--- config.mk ---
export PLATFORM = asap7
export DESIGN_NAME = operand_address_sequencer
export DESIGN_NICKNAME = d
export VERILOG_FILES = /design/src/rtl/operand_address_sequencer_pkg.sv /design/src/rtl/operand_address_sequencer_ea_index_adder.sv /design/src/rtl/operand_address_sequencer.sv
export SDC_FILE = /design/constraint.sdc
export NUM_CORES = 1
export LEC_CHECK = 0
export BUFFER_PORTS_ARGS = -buffer_cell BUFx2_ASAP7_75t_R
export CORE_UTILIZATION = 25
export CORNER = TC
export DETAILED_ROUTE_END_ITERATION = 8
export GPL_ROUTABILITY_DRIVEN = 0
export HOLD_SLACK_MARGIN = 5.0
export PLACE_DENSITY = 0.49
export SLEW_MARGIN = 20
export SYNTH_ARGS = -nofsm -noshare
export SYNTH_HDL_FRONTEND = slang
export SYNTH_SLANG_ARGS = --single-unit
--- constraint.sdc ---
# times in ps, capacitances in fF
create_clock -name clk -period 950 [get_ports clk]
set_input_delay 190 -clock clk [delete_from_list [all_inputs] [get_ports clk]]
set_output_delay 190 -clock clk [all_outputs]
set_load 2 [all_outputs]
--- src/rtl/operand_address_sequencer_pkg.sv ---
// Addressing-mode codes, FSM state encodings and bus-select codes
// shared by the operand address sequencer and its index adder.
package operand_address_sequencer_pkg;

  localparam logic [3:0] ADRM_IMPL  = 4'd0;
  localparam logic [3:0] ADRM_IMM   = 4'd1;
  localparam logic [3:0] ADRM_ZPG   = 4'd2;
  localparam logic [3:0] ADRM_ZPG_X = 4'd3;
  localparam logic [3:0] ADRM_ZPG_Y = 4'd4;
  localparam logic [3:0] ADRM_ABS   = 4'd5;
  localparam logic [3:0] ADRM_ABS_X = 4'd6;
  localparam logic [3:0] ADRM_ABS_Y = 4'd7;
  localparam logic [3:0] ADRM_IND_X = 4'd8;
  localparam logic [3:0] ADRM_IND_Y = 4'd9;

  localparam logic [3:0] S_IDLE     = 4'd0;
  localparam logic [3:0] S_OP_LO    = 4'd1;
  localparam logic [3:0] S_OP_HI    = 4'd2;
  localparam logic [3:0] S_CALC     = 4'd3;
  localparam logic [3:0] S_PTR_LO   = 4'd4;
  localparam logic [3:0] S_PTR_HI   = 4'd5;
  localparam logic [3:0] S_PTR_CALC = 4'd6;
  localparam logic [3:0] S_FIX      = 4'd7;
  localparam logic [3:0] S_DONE     = 4'd8;

  localparam logic [1:0] ADSEL_PC  = 2'd0;
  localparam logic [1:0] ADSEL_BUS = 2'd1;

  function automatic logic is_abs(input logic [3:0] m);
    return (m == ADRM_ABS) || (m == ADRM_ABS_X) ||
           (m == ADRM_ABS_Y);
  endfunction

  function automatic logic is_zp(input logic [3:0] m);
    return (m == ADRM_ZPG_X) || (m == ADRM_ZPG_Y) ||
           (m == ADRM_IND_X) || (m == ADRM_IND_Y);
  endfunction

  function automatic logic uses_x(input logic [3:0] m);
    return (m == ADRM_ZPG_X) || (m == ADRM_ABS_X) ||
           (m == ADRM_IND_X);
  endfunction

  function automatic logic uses_y(input logic [3:0] m);
    return (m == ADRM_ZPG_Y) || (m == ADRM_ABS_Y);
  endfunction

endpackage

--- src/rtl/operand_address_sequencer_ea_index_adder.sv ---
// ea_index_adder: 16-bit base + 8-bit index, optional zero-page wrap.
// Ports: base, idx, zp (wrap in page 0) -> sum, carry (low-byte carry).
module ea_index_adder
  import operand_address_sequencer_pkg::*;
(
  input  logic [15:0] base,
  input  logic [7:0]  idx,
  input  logic        zp,
  output logic [15:0] sum,
  output logic        carry
);

  logic [8:0] lo_sum;

  always_comb begin
    lo_sum = {1'b0, base[7:0]} + {1'b0, idx};
    if (zp) begin
      sum   = {8'h00, lo_sum[7:0]};
      carry = 1'b0;
    end else begin
      sum   = {base[15:8] + {7'd0, lo_sum[8]},
               lo_sum[7:0]};
      carry = lo_sum[8];
    end
  end

endmodule

--- src/rtl/operand_address_sequencer.sv ---
// Multi-cycle operand fetch / effective-address sequencer.
// In: clk res(async low) rdy start mode data_in index_x index_y.
// Out: address_select bus_addr pc_enable busy ea ea_imm ea_valid
// page_cross err. Macro ADR_INDIRECT_EN builds modes 8/9.
module operand_address_sequencer
  import operand_address_sequencer_pkg::*;
#(
  parameter int ADDR_W       = 16,
  parameter int PAGE_PENALTY = 1
) (
  input  logic              clk,
  input  logic              res,
  input  logic              rdy,
  input  logic              start,
  input  logic [3:0]        mode,
  input  logic [7:0]        data_in,
  input  logic [7:0]        index_x,
  input  logic [7:0]        index_y,
  output logic [1:0]        address_select,
  output logic [ADDR_W-1:0] bus_addr,
  output logic              pc_enable,
  output logic              busy,
  output logic [ADDR_W-1:0] ea,
  output logic              ea_imm,
  output logic              ea_valid,
  output logic              page_cross,
  output logic              err
);

  logic [3:0]  state, nxt;
  logic [3:0]  mode_q, mode_n;
  logic [7:0]  lo, lo_n;
  logic [7:0]  hi, hi_n;
  logic [7:0]  ba_q, ba_n;
  logic [15:0] ea_q, ea_n;
  logic [1:0]  asel_q, asel_n;
  logic        imm_q, imm_n;
  logic        pcr_q, pcr_n;
  logic        pce_q, pce_n;
  logic        busy_q, busy_n;
  logic        vld_q, vld_n;
  logic        err_q, err_n;
`ifdef ADR_INDIRECT_EN
  logic [7:0]  ptr, ptr_n;
`endif

  logic [15:0] add_base, add_sum;
  logic [7:0]  add_idx;
  logic        add_zp, add_c;
  logic        pen;

  ea_index_adder u_add (
    .base  (add_base),
    .idx   (add_idx),
    .zp    (add_zp),
    .sum   (add_sum),
    .carry (add_c)
  );

  assign pen = add_c && (PAGE_PENALTY != 0);

  function automatic logic mode_ok(input logic [3:0] m);
`ifdef ADR_INDIRECT_EN
    return m <= ADRM_IND_Y;
`else
    return m <= ADRM_ABS_Y;
`endif
  endfunction

  always_comb begin
    nxt      = state;
    mode_n   = mode_q;
    lo_n     = lo;
    hi_n     = hi;
    ba_n     = ba_q;
    ea_n     = ea_q;
    imm_n    = imm_q;
    pcr_n    = pcr_q;
    err_n    = 1'b0;
`ifdef ADR_INDIRECT_EN
    ptr_n    = ptr;
`endif
    add_base = {hi, lo};
    add_idx  = 8'h00;
    add_zp   = 1'b0;
    unique case (state)
      S_IDLE: begin
        if (start) begin
          if (mode == ADRM_IMPL) begin
            nxt    = S_DONE;
            mode_n = mode;
            ea_n   = 16'h0000;
            imm_n  = 1'b0;
            pcr_n  = 1'b0;
          end else if (mode_ok(mode)) begin
            nxt    = S_OP_LO;
            mode_n = mode;
          end else begin
            err_n  = 1'b1;
          end
        end
      end
      S_OP_LO: begin
        nxt = is_abs(mode_q) ? S_OP_HI : S_CALC;
      end
      S_OP_HI: begin
        lo_n = data_in;
        nxt  = S_CALC;
      end
      S_CALC: begin
        // second operand byte is the high byte only for absolute modes
        if (is_abs(mode_q)) begin
          hi_n     = data_in;
          add_base = {data_in, lo};
        end else begin
          lo_n     = data_in;
          hi_n     = 8'h00;
          add_base = {8'h00, data_in};
        end
        add_zp = is_zp(mode_q);
        if (uses_x(mode_q)) begin
          add_idx = index_x;
        end else if (uses_y(mode_q)) begin
          add_idx = index_y;
        end
`ifdef ADR_INDIRECT_EN
        if (mode_q == ADRM_IND_X || mode_q == ADRM_IND_Y) begin
          ptr_n = add_sum[7:0];
          ba_n  = add_sum[7:0];
          nxt   = S_PTR_LO;
        end else
`endif
        begin
          ea_n  = add_sum;
          imm_n = (mode_q == ADRM_IMM);
          pcr_n = add_c;
          nxt   = pen ? S_FIX : S_DONE;
        end
      end
`ifdef ADR_INDIRECT_EN
      S_PTR_LO: begin
        // pointer high byte wraps inside page 0
        ba_n = ptr + 8'd1;
        nxt  = S_PTR_HI;
      end
      S_PTR_HI: begin
        lo_n = data_in;
        nxt  = S_PTR_CALC;
      end
      S_PTR_CALC: begin
        hi_n     = data_in;
        add_base = {data_in, lo};
        if (mode_q == ADRM_IND_Y) begin
          add_idx = index_y;
        end
        ea_n  = add_sum;
        imm_n = 1'b0;
        pcr_n = add_c;
        nxt   = pen ? S_FIX : S_DONE;
      end
`endif
      S_FIX: begin
        nxt = S_DONE;
      end
      S_DONE: begin
        nxt = S_IDLE;
      end
      default: begin
        nxt = S_IDLE;
      end
    endcase
    // outputs are registered from the state being entered
    pce_n  = (nxt == S_OP_LO) || (nxt == S_OP_HI);
    asel_n = ((nxt == S_PTR_LO) || (nxt == S_PTR_HI)) ?
             ADSEL_BUS : ADSEL_PC;
    busy_n = (nxt != S_IDLE);
    vld_n  = (nxt == S_DONE);
  end

  always_ff @(posedge clk or negedge res) begin
    if (!res) begin
      state  <= S_IDLE;
      mode_q <= 4'd0;
      lo     <= 8'h00;
      hi     <= 8'h00;
      ba_q   <= 8'h00;
      ea_q   <= 16'h0000;
      asel_q <= ADSEL_PC;
      imm_q  <= 1'b0;
      pcr_q  <= 1'b0;
      pce_q  <= 1'b0;
      busy_q <= 1'b0;
      vld_q  <= 1'b0;
      err_q  <= 1'b0;
`ifdef ADR_INDIRECT_EN
      ptr    <= 8'h00;
`endif
    end else if (rdy) begin
      state  <= nxt;
      mode_q <= mode_n;
      lo     <= lo_n;
      hi     <= hi_n;
      ba_q   <= ba_n;
      ea_q   <= ea_n;
      asel_q <= asel_n;
      imm_q  <= imm_n;
      pcr_q  <= pcr_n;
      pce_q  <= pce_n;
      busy_q <= busy_n;
      vld_q  <= vld_n;
      err_q  <= err_n;
`ifdef ADR_INDIRECT_EN
      ptr    <= ptr_n;
`endif
    end
  end

  // a frozen cycle must never advance the PC
  assign pc_enable      = pce_q & rdy;
  assign address_select = asel_q;
  assign bus_addr       = ADDR_W'(ba_q);
  assign busy           = busy_q;
  assign ea             = ADDR_W'(ea_q);
  assign ea_imm         = imm_q;
  assign ea_valid       = vld_q;
  assign page_cross     = pcr_q;
  assign err            = err_q;

endmodule

==> results of run 1 <==
-- layout by cell type, fill, tap and decap left out, drive strengths merged --
cell | Yosys | layout
MAJ | 9 | 9
OA21 | 10 | 10
XNOR2 | 7 | 7
OR4 | 7 | 7
BUF | 39 | 59
AOI21 | 10 | 10
OR3 | 13 | 13
NAND2 | 18 | 18
OAI21 | 11 | 11
DFFASRHQN | 43 | 43
AOI221 | 1 | 1
OAI22 | 5 | 5
INV | 53 | 55
AND5 | 3 | 3
NAND3 | 1 | 1
TIELO | 1 | 18
OA211 | 6 | 6
AND2 | 18 | 18
OR5 | 3 | 3
XOR2 | 5 | 5
AO32 | 9 | 9
AO33 | 1 | 1
OA221 | 2 | 2
AO21 | 41 | 41
OA22 | 1 | 1
AOI211 | 1 | 1
TIEHI | 1 | 43
AOI22 | 1 | 1
AO22 | 2 | 2
FA | 3 | 3
AND4 | 8 | 8
NOR2 | 29 | 29
OR2 | 3 | 3
AND3 | 19 | 19
-- cells by family after synthesis --
family          Yosys count
compound gates          101
buf+inv                  92
fa+ha+maj                12
flops                    43
xor+xnor                 12
other cells               2
simple gates            122
-- worst max-delay path, stage by stage, from the launching register on --
cell	delay (ps)
DFFASRHQNx1	98
INVx1	46
OR3x1	53
AND2x2	43
NOR2x1	13
AO21x1	29
NAND2x1	17
FAx1	23
MAJx2	33
MAJx2	34
FAx1	24
INVx1	20
MAJx2	30
MAJx2	28
XNOR2x2	27
OAI22x1	13
-- layer usage --
layer / vias up / GRT usage (%)
M7: - / 0
M5: 0 / 2.11
M3: 178 / 11.0
M4: 53 / 1.19
M6: 0 / 0
M1: 1383 / -
M2: 2003 / 11.7
-- how the worst max path moves through the flow --
| stage | startpoint | end | cells past startpoint |
|---|---|---|---|
| after global routing | mode_q[3]$_DFFE_PN0P_ | ea[7]$_DFFE_PN0P_ | 15 |
| after floorplan | index_x[6] | ea[12]$_DFFE_PN0P_ | 10 |
| final | mode_q[3]$_DFFE_PN0P_ | ea[7]$_DFFE_PN0P_ | 15 |
| after detailed placement | index_x[7] | pce_q$_DFFE_PN0P_ | 11 |
| after global placement | index_x[7] | pce_q$_DFFE_PN0P_ | 11 |
| after CTS | mode_q[0]$_DFFE_PN0P_ | ea[7]$_DFFE_PN0P_ | 15 |
-- stage by stage --
| step | cells | util, % | area [sq um] | power [mW] |
|---|---|---|---|---|
| 2_1_floorplan | 443 | - | 50.8 | 0.285 |
| 3_3_place_gp | 559 | 28.6 | 54.4 | 0.310 |
| 3_5_place_dp | 559 | 28.6 | 54.4 | 0.311 |
| 4_1_cts | 567 | 29.1 | 55.3 | 0.346 |
| 5_1_grt | 567 | 29.1 | 55.3 | 0.358 |
| 6_report | 567 | 29.1 | 55.3 | 0.344 |
-- state kept, by name, indices dropped and copies added, names as in the netlist --
register	count
mode_q	4
state	3
err	1
ea_imm	1
busy	1
hi	6
pce_q	1
lo	8
ea_valid	1
page_cross	1
ea	16
-- area by class of cell --
class	instances	area (sq um)	area share (%)
clock inverters	2	0.175	0.316
flip-flops and latches	43	16.3	29.5
clock buffers	6	0.714	1.29
inverters	53	2.41	4.35
multi-input cells	247	26.2	47.4
tie cells	61	2.67	4.82
well taps	102	2.97	5.38
repair buffers	53	3.86	6.98
-- power groups by stage --
stage	combinational (mW)	sequential, mW	clock, mW
floorplan	0.185	0.100	0
global route	0.210	0.111	0.0374
CTS	0.200	0.109	0.0358
global placement	0.199	0.111	0
finish	0.199	0.109	0.0350
detailed placement	0.200	0.111	0
==> impl_metrics.toml, run 1 <==
[run_status]
status = "finished clean"

[timing]
tightest_slew_ps = 196
timing.final.max_slew_violations = 0
rsz0062_at_grt = "false"
fin_crit_ps = 554
setup_slack_ps = 396
finalSetupViolations = 0
fmax_ghz = 1.80
slew_headroom_pct = 38.6
hold_slack_ps = 55.2
finalSetupTns_ps = 0
finalHoldViolCount = 0
post-route-period-util_pct = 58.3
clock_skew_ps = 4.23

[global_route]
grt_pass1_vias = 3345
overflow = 0
grt_pass1_wl_um = 1710
grt_start_max_net_pins = 44
track_usage_pct = 5.34

[floorplan]
dieArea_sq_um = 252
io_pins = 72
core.rowCount = 51
dieWidth_um = 15.9
die_height_um = 15.9
initial_core_util_pct = 25.3
design.core.area_sq_um = 190

[yosys]
yosysMostFrequentCell = "INVx1"
synthCells = 384
ys_async_sr_fraction_pct = 100
syn-cell-area_sq_um = 48.2
yosys_warnings = 1
yosys.area_share.adder_pct = 3.72
synth-compound-area-share_pct = 23.0
synth_commonest_cells = "INVx1 (51), DFFASRHQNx1 (43), AO21x1 (40)"
netlist_top_cells_area = "DFFASRHQNx1 (34%), AO21x1 (7.3%), NOR2x1 (5.3%), BUFx2 (4.7%), INVx1 (4.6%)"
synth-xor-area-share_pct = 4.02
synth_top_area_cell = "DFFASRHQNx1"
synthDistinctLibCells = 42
yosysSeqAreaShare_pct = 33.8
yosys_most_used_dff = "DFFASRHQNx1"
synth_comb_area_leader = "simple AND/OR/NAND/NOR gates"
synth.top_cell.area_share_pct = 33.8
avgSynthCellArea_sq_um = 0.126
synth-seq-cells = 43
synthSimpleGateAreaFrac_pct = 23.6

[clock_tree]
clk_pin_slew_ps = 27
cts_sinks = 43
post-cts-setup-buffers = 0
cts-root-buf = "BUFx4"
hold_buffers = 0
cts_buffers = 5
cts.htree.levels = 2
cts_tree = "built"
cts_buffer_depth = 2
insertion_delay_ps = 59
cts_resized = 0

[critical_path]
rr_worst_depth = 15
crit_path_end_kind = "flip-flop"
setup.worst_path.start_class = "flip-flop"
crit_arrival_ps = 593
required_ps = 989
path_class = "reg2reg"
rr_startpoint = "mode_q[3]$_DFFE_PN0P_"
rr_endpoint = "ea[7]$_DFFE_PN0P_"
worst-path-max-fanout = 12
r2r_setup_slack_ps = 396

[routing]
drc = 0
ant_nets = 0
drtPass1Iterations = 2
wl_m3_um = 547
m4WireLength_um = 71
wl_per_cell_um = 1.95
num_vias = 3617
drtIter0Drc = 50
wirelength_um = 1110
vias_per_cell = 6.38
wl_m2_um = 425
routed.top_layer = "M5"

[place]
port_buffers = 53
post-dp-hpwl_um = 874
pre_cts_slack_ps = 394

[hold_path]
worstHoldStart = "ea[4]$_DFFE_PN0P_"
worstHoldPathCells = 1
hold_path.class = "reg2reg"
hold_end = "ea[4]$_DFFE_PN0P_"

[cells_and_area]
fin_nets = 499
filler_cell_count = 930
diodes = 0
drive_gt1_share_pct = 27.7
syn_to_final_growth_pct = 14.8

[power]
ir_drop_mv = 1.07
power.switching_mw = 0.151
clockPowerShare_pct = 10.2
p_leak_nw = 36.4
p_comb_share_pct = 58.0
p_int_mw = 0.193
cellPowerDensity_nw_per_um2 = 6210
p_sw_share_pct = 44.0
p_seq_share_pct = 31.8

[job]
max-cap-violations = 0
Power figures use the tool's default switching activity.
==> run 2, diff against run 1 <==
--- a/config.mk
+++ b/config.mk
@@ -5,6 +5,7 @@
 export SDC_FILE = /design/constraint.sdc
 export NUM_CORES = 1
 export LEC_CHECK = 0
+export ABC_AREA = 1
 export BUFFER_PORTS_ARGS = -buffer_cell BUFx2_ASAP7_75t_R
 export CORE_UTILIZATION = 25
 export CORNER = TC
==> constraint.sdc (replaced) <==
# times in ps, capacitances in fF
create_clock -name clk -period 510 [get_ports clk]
set_input_delay 102 -clock clk [delete_from_list [all_inputs] [get_ports clk]]
set_output_delay 102 -clock clk [all_outputs]
set_load 2 [all_outputs]
==> run 2 against run 1 <==
- die area fell by 1.4%
- register-to-register slack worse by 390 ps
- flip-flop and latch count is 1 higher
- routed wire length is 8.6% lower
- final cell count rose by 4.6%
- via count down 7.3%
- sequential power up 68%
- synthesized area down 1.6%
- clock power up 110%
- critical path type unchanged
- critical endpoint unchanged
==> impl_metrics.toml, run 2 <==
[timing]
hold_slack_ps = 55.2
finalHoldViolCount = 0
post-route-period-util_pct = 98.5
slew_headroom_pct = 36.0
finalSetupViolations = 0
tightest_slew_ps = 205
finalSetupTns_ps = 0
rsz0062_at_grt = "true"
timing.final.max_slew_violations = 0
fin_crit_ps = 502
clock_skew_ps = 4.20
fmax_ghz = 1.99

[yosys]
yosysSeqAreaShare_pct = 35.2
synthCells = 385
syn-cell-area_sq_um = 47.4
synth_commonest_cells = "INVx1 (61), DFFASRHQNx1 (44), NAND2x1 (42), NOR2x1 (42), AO21x1 (39)"
yosys_warnings = 1
synth-seq-cells = 44
ys_async_sr_fraction_pct = 100
avgSynthCellArea_sq_um = 0.123
yosys_most_used_dff = "DFFASRHQNx1"
synth_top_area_cell = "DFFASRHQNx1"
synth.top_cell.area_share_pct = 35.2
netlist_top_cells_area = "DFFASRHQNx1 (35%), NAND2x1 (7.7%), NOR2x1 (7.7%), AO21x1 (7.2%), OAI21x1 (5.7%)"
yosysMostFrequentCell = "INVx1"
synthDistinctLibCells = 38

[power]
power.switching_mw = 0.252
p_sw_share_pct = 42.6
p_leak_nw = 40.2
p_comb_share_pct = 56.7
ir_drop_mv = 1.70
cellPowerDensity_nw_per_um2 = 10400
p_int_mw = 0.340
clockPowerShare_pct = 12.3
p_seq_share_pct = 31.0

[clock_tree]
cts_sinks = 44
cts_buffer_depth = 2
cts-root-buf = "BUFx4"
cts.htree.levels = 2
cts_buffers = 5
insertion_delay_ps = 60
clk_pin_slew_ps = 27
cts_tree = "built"

[routing]
wl_per_cell_um = 1.70
vias_per_cell = 5.65
num_vias = 3353
ant_nets = 0
drtPass1Iterations = 2
wirelength_um = 1010
drtIter0Drc = 61
drc = 0

[place]
post-dp-hpwl_um = 796
post-place-cells = 579
placed_area_sq_um = 55.3
port_buffers = 53

[floorplan]
dieArea_sq_um = 249
dieWidth_um = 15.8
core.rowCount = 50
design.core.area_sq_um = 185
initial_core_util_pct = 25.6
io_pins = 72
die_height_um = 15.8

[cells_and_area]
syn_to_final_growth_pct = 20.0
diodes = 0
final_cell_mix = "INVx1 (61), BUFx2 (53), DFFASRHQNx1 (44), TIEHIx1 (44), NOR2x1 (42)"
largest_register_ff_count = 16
drive_gt1_share_pct = 26.0
final_common_cell = "INVx1"
fin_area_sq_um = 56.9
fin_nets = 527
filler_cell_count = 945
ff_latch_area_sq_um = 16.7
multi_input_area_sq_um = 25.3
layout.cells.non_filler = 593

[hold_path]
hold_path.class = "reg2reg"

[global_route]
grt_pass1_vias = 3216
overflow = 0
grt_pass1_wl_um = 1630
track_usage_pct = 5.18
grt_start_max_net_pins = 45

[job]
max-cap-violations = 0

[critical_path]
crit_arrival_ps = 558
required_ps = 566
worst-path-max-fanout = 4
crit_path_end_kind = "flip-flop"
path_class = "reg2reg"
setup.worst_path.start_class = "flip-flop"

[run_status]
status = "finished clean"
[run 2: cell count changes in the layout (fill, tap and decap cells not counted), moves of 6 or more]
cell     change
AND2x2       -6
AND4x1       -7
BUFx3       +18
INVx1       +10
MAJx2        -9
NAND2x1     +25
NOR2x1      +13
OAI21x1     +12
OR3x1        -9
OR4x1        -7
[run 2: worst max-delay path, cell delays in order (launching register included)]
cell and delay (ps):
DFFASRHQNx1 75, INVx1 19, NOR2x1 17, NAND2x1 22
NAND2x2 12, NOR2x1 13, INVx1 11, AO21x1 22
OA211x2 40, NAND2x2 15, FAx1 18, INVx1 24
OAI21x1 17, AOI21x1 15, OAI21x1 20, FAx1 36
NOR2x1 17, INVx1 13, AND3x1 30, NOR2x1 12
INVx1 12, NAND2x1 9, AO32x1 28
[run 2: logic make-up (layout without fill, tap and decap cells)]
| family | Yosys count | in the layout | share of synthesized area, % |
|---|---|---|---|
| compound gates | 97 | 97 | 21.7 |
| other cells | 2 | 62 | 0.184 |
| fa+ha+maj | 3 | 3 | 1.29 |
| flops | 44 | 44 | 35.2 |
| simple gates | 136 | 136 | 27.7 |
| xor+xnor | 7 | 7 | 2.37 |
| buf+inv | 96 | 144 | 11.6 |
[run 2: cell type report]
type	count	area share (%)
clock buffer	7	1.61
clock inverter	1	0.179
inverter	65	5.10
multi-input combinational	243	44.4
sequential	44	29.3
tap	100	5.12
tie	62	4.76
timing repair buffer	71	9.55
[run 2: through the flow]
stage	utilization, %	setup slack [ps]	power, mW
2_1_floorplan	-	0.371	0.461
3_3_place_gp	29.9	11.2	0.519
3_5_place_dp	29.9	0.434	0.521
4_1_cts	30.5	0.247	0.594
5_1_grt	30.7	-18.9	0.621
6_report	30.7	7.75	0.593
[run 2: power groups by stage]
| stage | sequential [mW] | combinational [mW] | clock, mW |
|---|---|---|---|
| finish | 0.183 | 0.336 | 0.0730 |
| global route | 0.186 | 0.356 | 0.0787 |
| CTS | 0.184 | 0.335 | 0.0746 |
| detailed placement | 0.187 | 0.335 | 0 |
| global placement | 0.186 | 0.332 | 0 |
| floorplan | 0.182 | 0.279 | 0 |
[run 2: timing repair]
action,CTS,global route
resized for setup,0,1
setup buffers,1,5
setup endpoints to repair,1,15
hold buffers,0,0
pin swaps,3,10
[run 2: worst paths after layout]
| check | startpoint | endpoint | slack [ps] | cells past startpoint |
|---|---|---|---|---|
| worst max-delay path | mode_q[2]$_DFFE_PN0P_ | ea[7]$_DFFE_PN0P_ | 8 | 22 |
| worst min-delay path | ea[4]$_DFFE_PN0P_ | ea[4]$_DFFE_PN0P_ | 55 | 1 |
| worst min register to register | ea[4]$_DFFE_PN0P_ | ea[4]$_DFFE_PN0P_ | 55 | 1 |
| worst max register to register | mode_q[2]$_DFFE_PN0P_ | ea[7]$_DFFE_PN0P_ | 8 | 22 |
| max in group asynchronous | res | lo[5]$_DFFE_PN0P_ | 390 | 1 |
| min in group asynchronous | res | ea[9]$_DFFE_PN0P_ | 76 | 1 |
[run 2: per-layer routing]
layer  global-route usage (%)  vias to the layer above  routed length (um)
M1                          -                     1347                   -
M6                          0                        0                   0
M2                       11.7                     1820                 414
M4                       1.94                       45                  69
M3                       9.84                      141                 474
M7                          0                        -                   0
M5                       1.92                        0                  52
==> run 3, diff against run 2 <==
--- a/config.mk
+++ b/config.mk
@@ -7,12 +7,12 @@
 export LEC_CHECK = 0
 export ABC_AREA = 1
 export BUFFER_PORTS_ARGS = -buffer_cell BUFx2_ASAP7_75t_R
-export CORE_UTILIZATION = 25
+export CORE_UTILIZATION = 50
 export CORNER = TC
 export DETAILED_ROUTE_END_ITERATION = 8
 export GPL_ROUTABILITY_DRIVEN = 0
 export HOLD_SLACK_MARGIN = 5.0
-export PLACE_DENSITY = 0.49
+export PLACE_DENSITY = 0.79
 export SLEW_MARGIN = 20
 export SYNTH_ARGS = -nofsm -noshare
 export SYNTH_HDL_FRONTEND = slang
==> run 3 against run 2 <==
- clock skew grew 2.0 ps
- setup slack got worse by 4.1 ps
- first-iteration DRC count is 56% lower
- die area shrank 45%
- sequential power hardly changed
- combinational power barely moved
- count of clock-buffer cells in the layout did not move
- clock power decreased by 26%
- routed wire length down 13%
==> impl_metrics.toml, run 3 (synthesis gave the netlist of run 2 again) <==
[critical_path]
required_ps = 561
cp.depth = 22
endpoint = "ea[7]$_DFFE_PN0P_"
critical_path.top_delay_family = "simple AND/OR/NAND/NOR gates"
rr_worst_depth = 22
path_class = "reg2reg"
r2r_setup_slack_ps = 4
cpMaxStageDelayCell = "DFFASRHQNx1"
crit_path_end_kind = "flip-flop"
cp_cell_sequence = "INVx1 > NOR2x1 > NAND2x1 > NAND2x2 > NOR2x1 > INVx1 > AO21x1 > OA211x2 > NAND2x2 > FAx1 > INVx1 > OAI21x1 > AOI21x1 > OAI21x1 > FAx1 > NOR2x1 > INVx1 > AND3x1 > NOR2x1 > INVx1 > NAND2x1 > AO32x1"
critical-path-max-stage-delay_ps = 78
crit_start = "mode_q[2]$_DFFE_PN0P_"
rr_startpoint = "mode_q[2]$_DFFE_PN0P_"
setup.worst_path.start_class = "flip-flop"
rr_endpoint = "ea[7]$_DFFE_PN0P_"
crit_arrival_ps = 557
critPathBufInv = 5
worst-path-max-fanout = 4
cpMostUsedCell = "INVx1"

[timing]
finalHoldViolCount = 0
finalSetupViolations = 0
hold_slack_ps = 54.0
timing.final.max_slew_violations = 0
tightest_slew_ps = 197
clock_skew_ps = 6.16
rsz0062_at_grt = "true"
fin_crit_ps = 506
fmax_ghz = 1.97
post-route-period-util_pct = 99.3
slew_headroom_pct = 38.4

[floorplan]
design.core.area_sq_um = 91.3
die_height_um = 11.7
initial_core_util_pct = 51.9
dieArea_sq_um = 138
dieWidth_um = 11.7
core.rowCount = 35
io_pins = 72

[place]
port_buffers = 53
post-dp-hpwl_um = 700
post-place-cells = 550

[cells_and_area]
diodes = 0
ff_latch_area_sq_um = 16.7
final_util_pct = 61.4
final_cell_mix = "INVx1 (61), BUFx2 (59), DFFASRHQNx1 (44), TIEHIx1 (44), NOR2x1 (42)"
syn_to_final_growth_pct = 18.2
largest_register_ff_count = 16
drive_gt1_share_pct = 26.6
filler_cell_count = 555
fin_nets = 531
final_common_cell = "INVx1"
layout.cells.non_filler = 567
multi_input_area_sq_um = 25.3

[clock_tree]
cts_buffer_depth = 2
cts_buffers = 5
hold_buffers = 0
cts.htree.levels = 2
clk_pin_slew_ps = 42
insertion_delay_ps = 56
cts-root-buf = "BUFx2"
cts_sinks = 44
cts_tree = "built"

[power]
ir_drop_mv = 2.64
cellPowerDensity_nw_per_um2 = 10200
p_leak_nw = 40.4
p_total_mw = 0.573

[routing]
wl_per_cell_um = 1.54
drc = 0
drtIter0Drc = 27
vias_per_cell = 5.98
num_vias = 3388
ant_nets = 0
drtPass1Iterations = 3
wirelength_um = 874

[run_status]
status = "finished clean"

[global_route]
grt_start_max_net_pins = 45
grt_pass1_wl_um = 1430
use_m2_pct = 17.4
use_m4_pct = 2.54
overflow = 0
m3_usage_pct = 15.8
track_usage_pct = 7.95
grt_pass1_vias = 3227
busiest_layer = "M2"

[job]
max-cap-violations = 0

[hold_path]
hold_path.class = "reg2reg"
worstHoldPathCells = 1
==> run 3: cell types whose count changed in the layout (fill, tap and decap cells not counted), sizes merged <==
cell | before | now
BUF | 78 | 82
==> run 3: area by class of cell <==
cell class / instances / area share, %
multi-input combinational: 243 / 45.0
clock buffer: 7 / 1.14
clock inverter: 1 / 0.130
sequential: 44 / 29.7
timing repair buffer: 75 / 10.3
tap: 70 / 3.64
tie: 62 / 4.83
inverter: 65 / 5.17
==> run 3: report_power, final <==
part	switching, mW	internal [mW]	total [mW]
sequential	0.0301	0.153	0.183
combinational	0.184	0.152	0.336
clock	0.0329	0.0209	0.0538
==> run 3: layer usage <==
metal	wire length (um)	vias to the layer above	share of wire (%)
M1	-	1355	-
M2	305	1795	35
M3	426	190	49
M4	89	48	10
M5	52	0	5.9
M6	0	0	0
M7	0	-	0
==> run 3: per-stage QoR <==
stage	setup slack [ps]	setup TNS (ps)	area [sq um]
after floorplan	0.371	0	50.1
after CTS	0.489	0	55.4
after detailed placement	1.36	0	54.5
after global routing	-16.6	-78.2	56.1
final	3.66	0	56.1
after global placement	15.8	0	54.5
==> run 3: worst min path at each step <==
stage	startpoint	endpoint
2_1_floorplan	ea[8]$_DFFE_PN0P_	ea[8]$_DFFE_PN0P_
3_3_place_gp	ea[9]$_DFFE_PN0P_	ea[9]$_DFFE_PN0P_
3_5_place_dp	ea[9]$_DFFE_PN0P_	ea[9]$_DFFE_PN0P_
4_1_cts	ea[9]$_DFFE_PN0P_	ea[9]$_DFFE_PN0P_
5_1_grt	ea[12]$_DFFE_PN0P_	ea[12]$_DFFE_PN0P_
6_report	ea[9]$_DFFE_PN0P_	ea[9]$_DFFE_PN0P_
==> run 3: repair_timing <==
action / CTS / global route
gates resized for setup: 0 / 1
pin swaps: 1 / 16
setup endpoints to repair: 1 / 10
setup buffers: 2 / 7
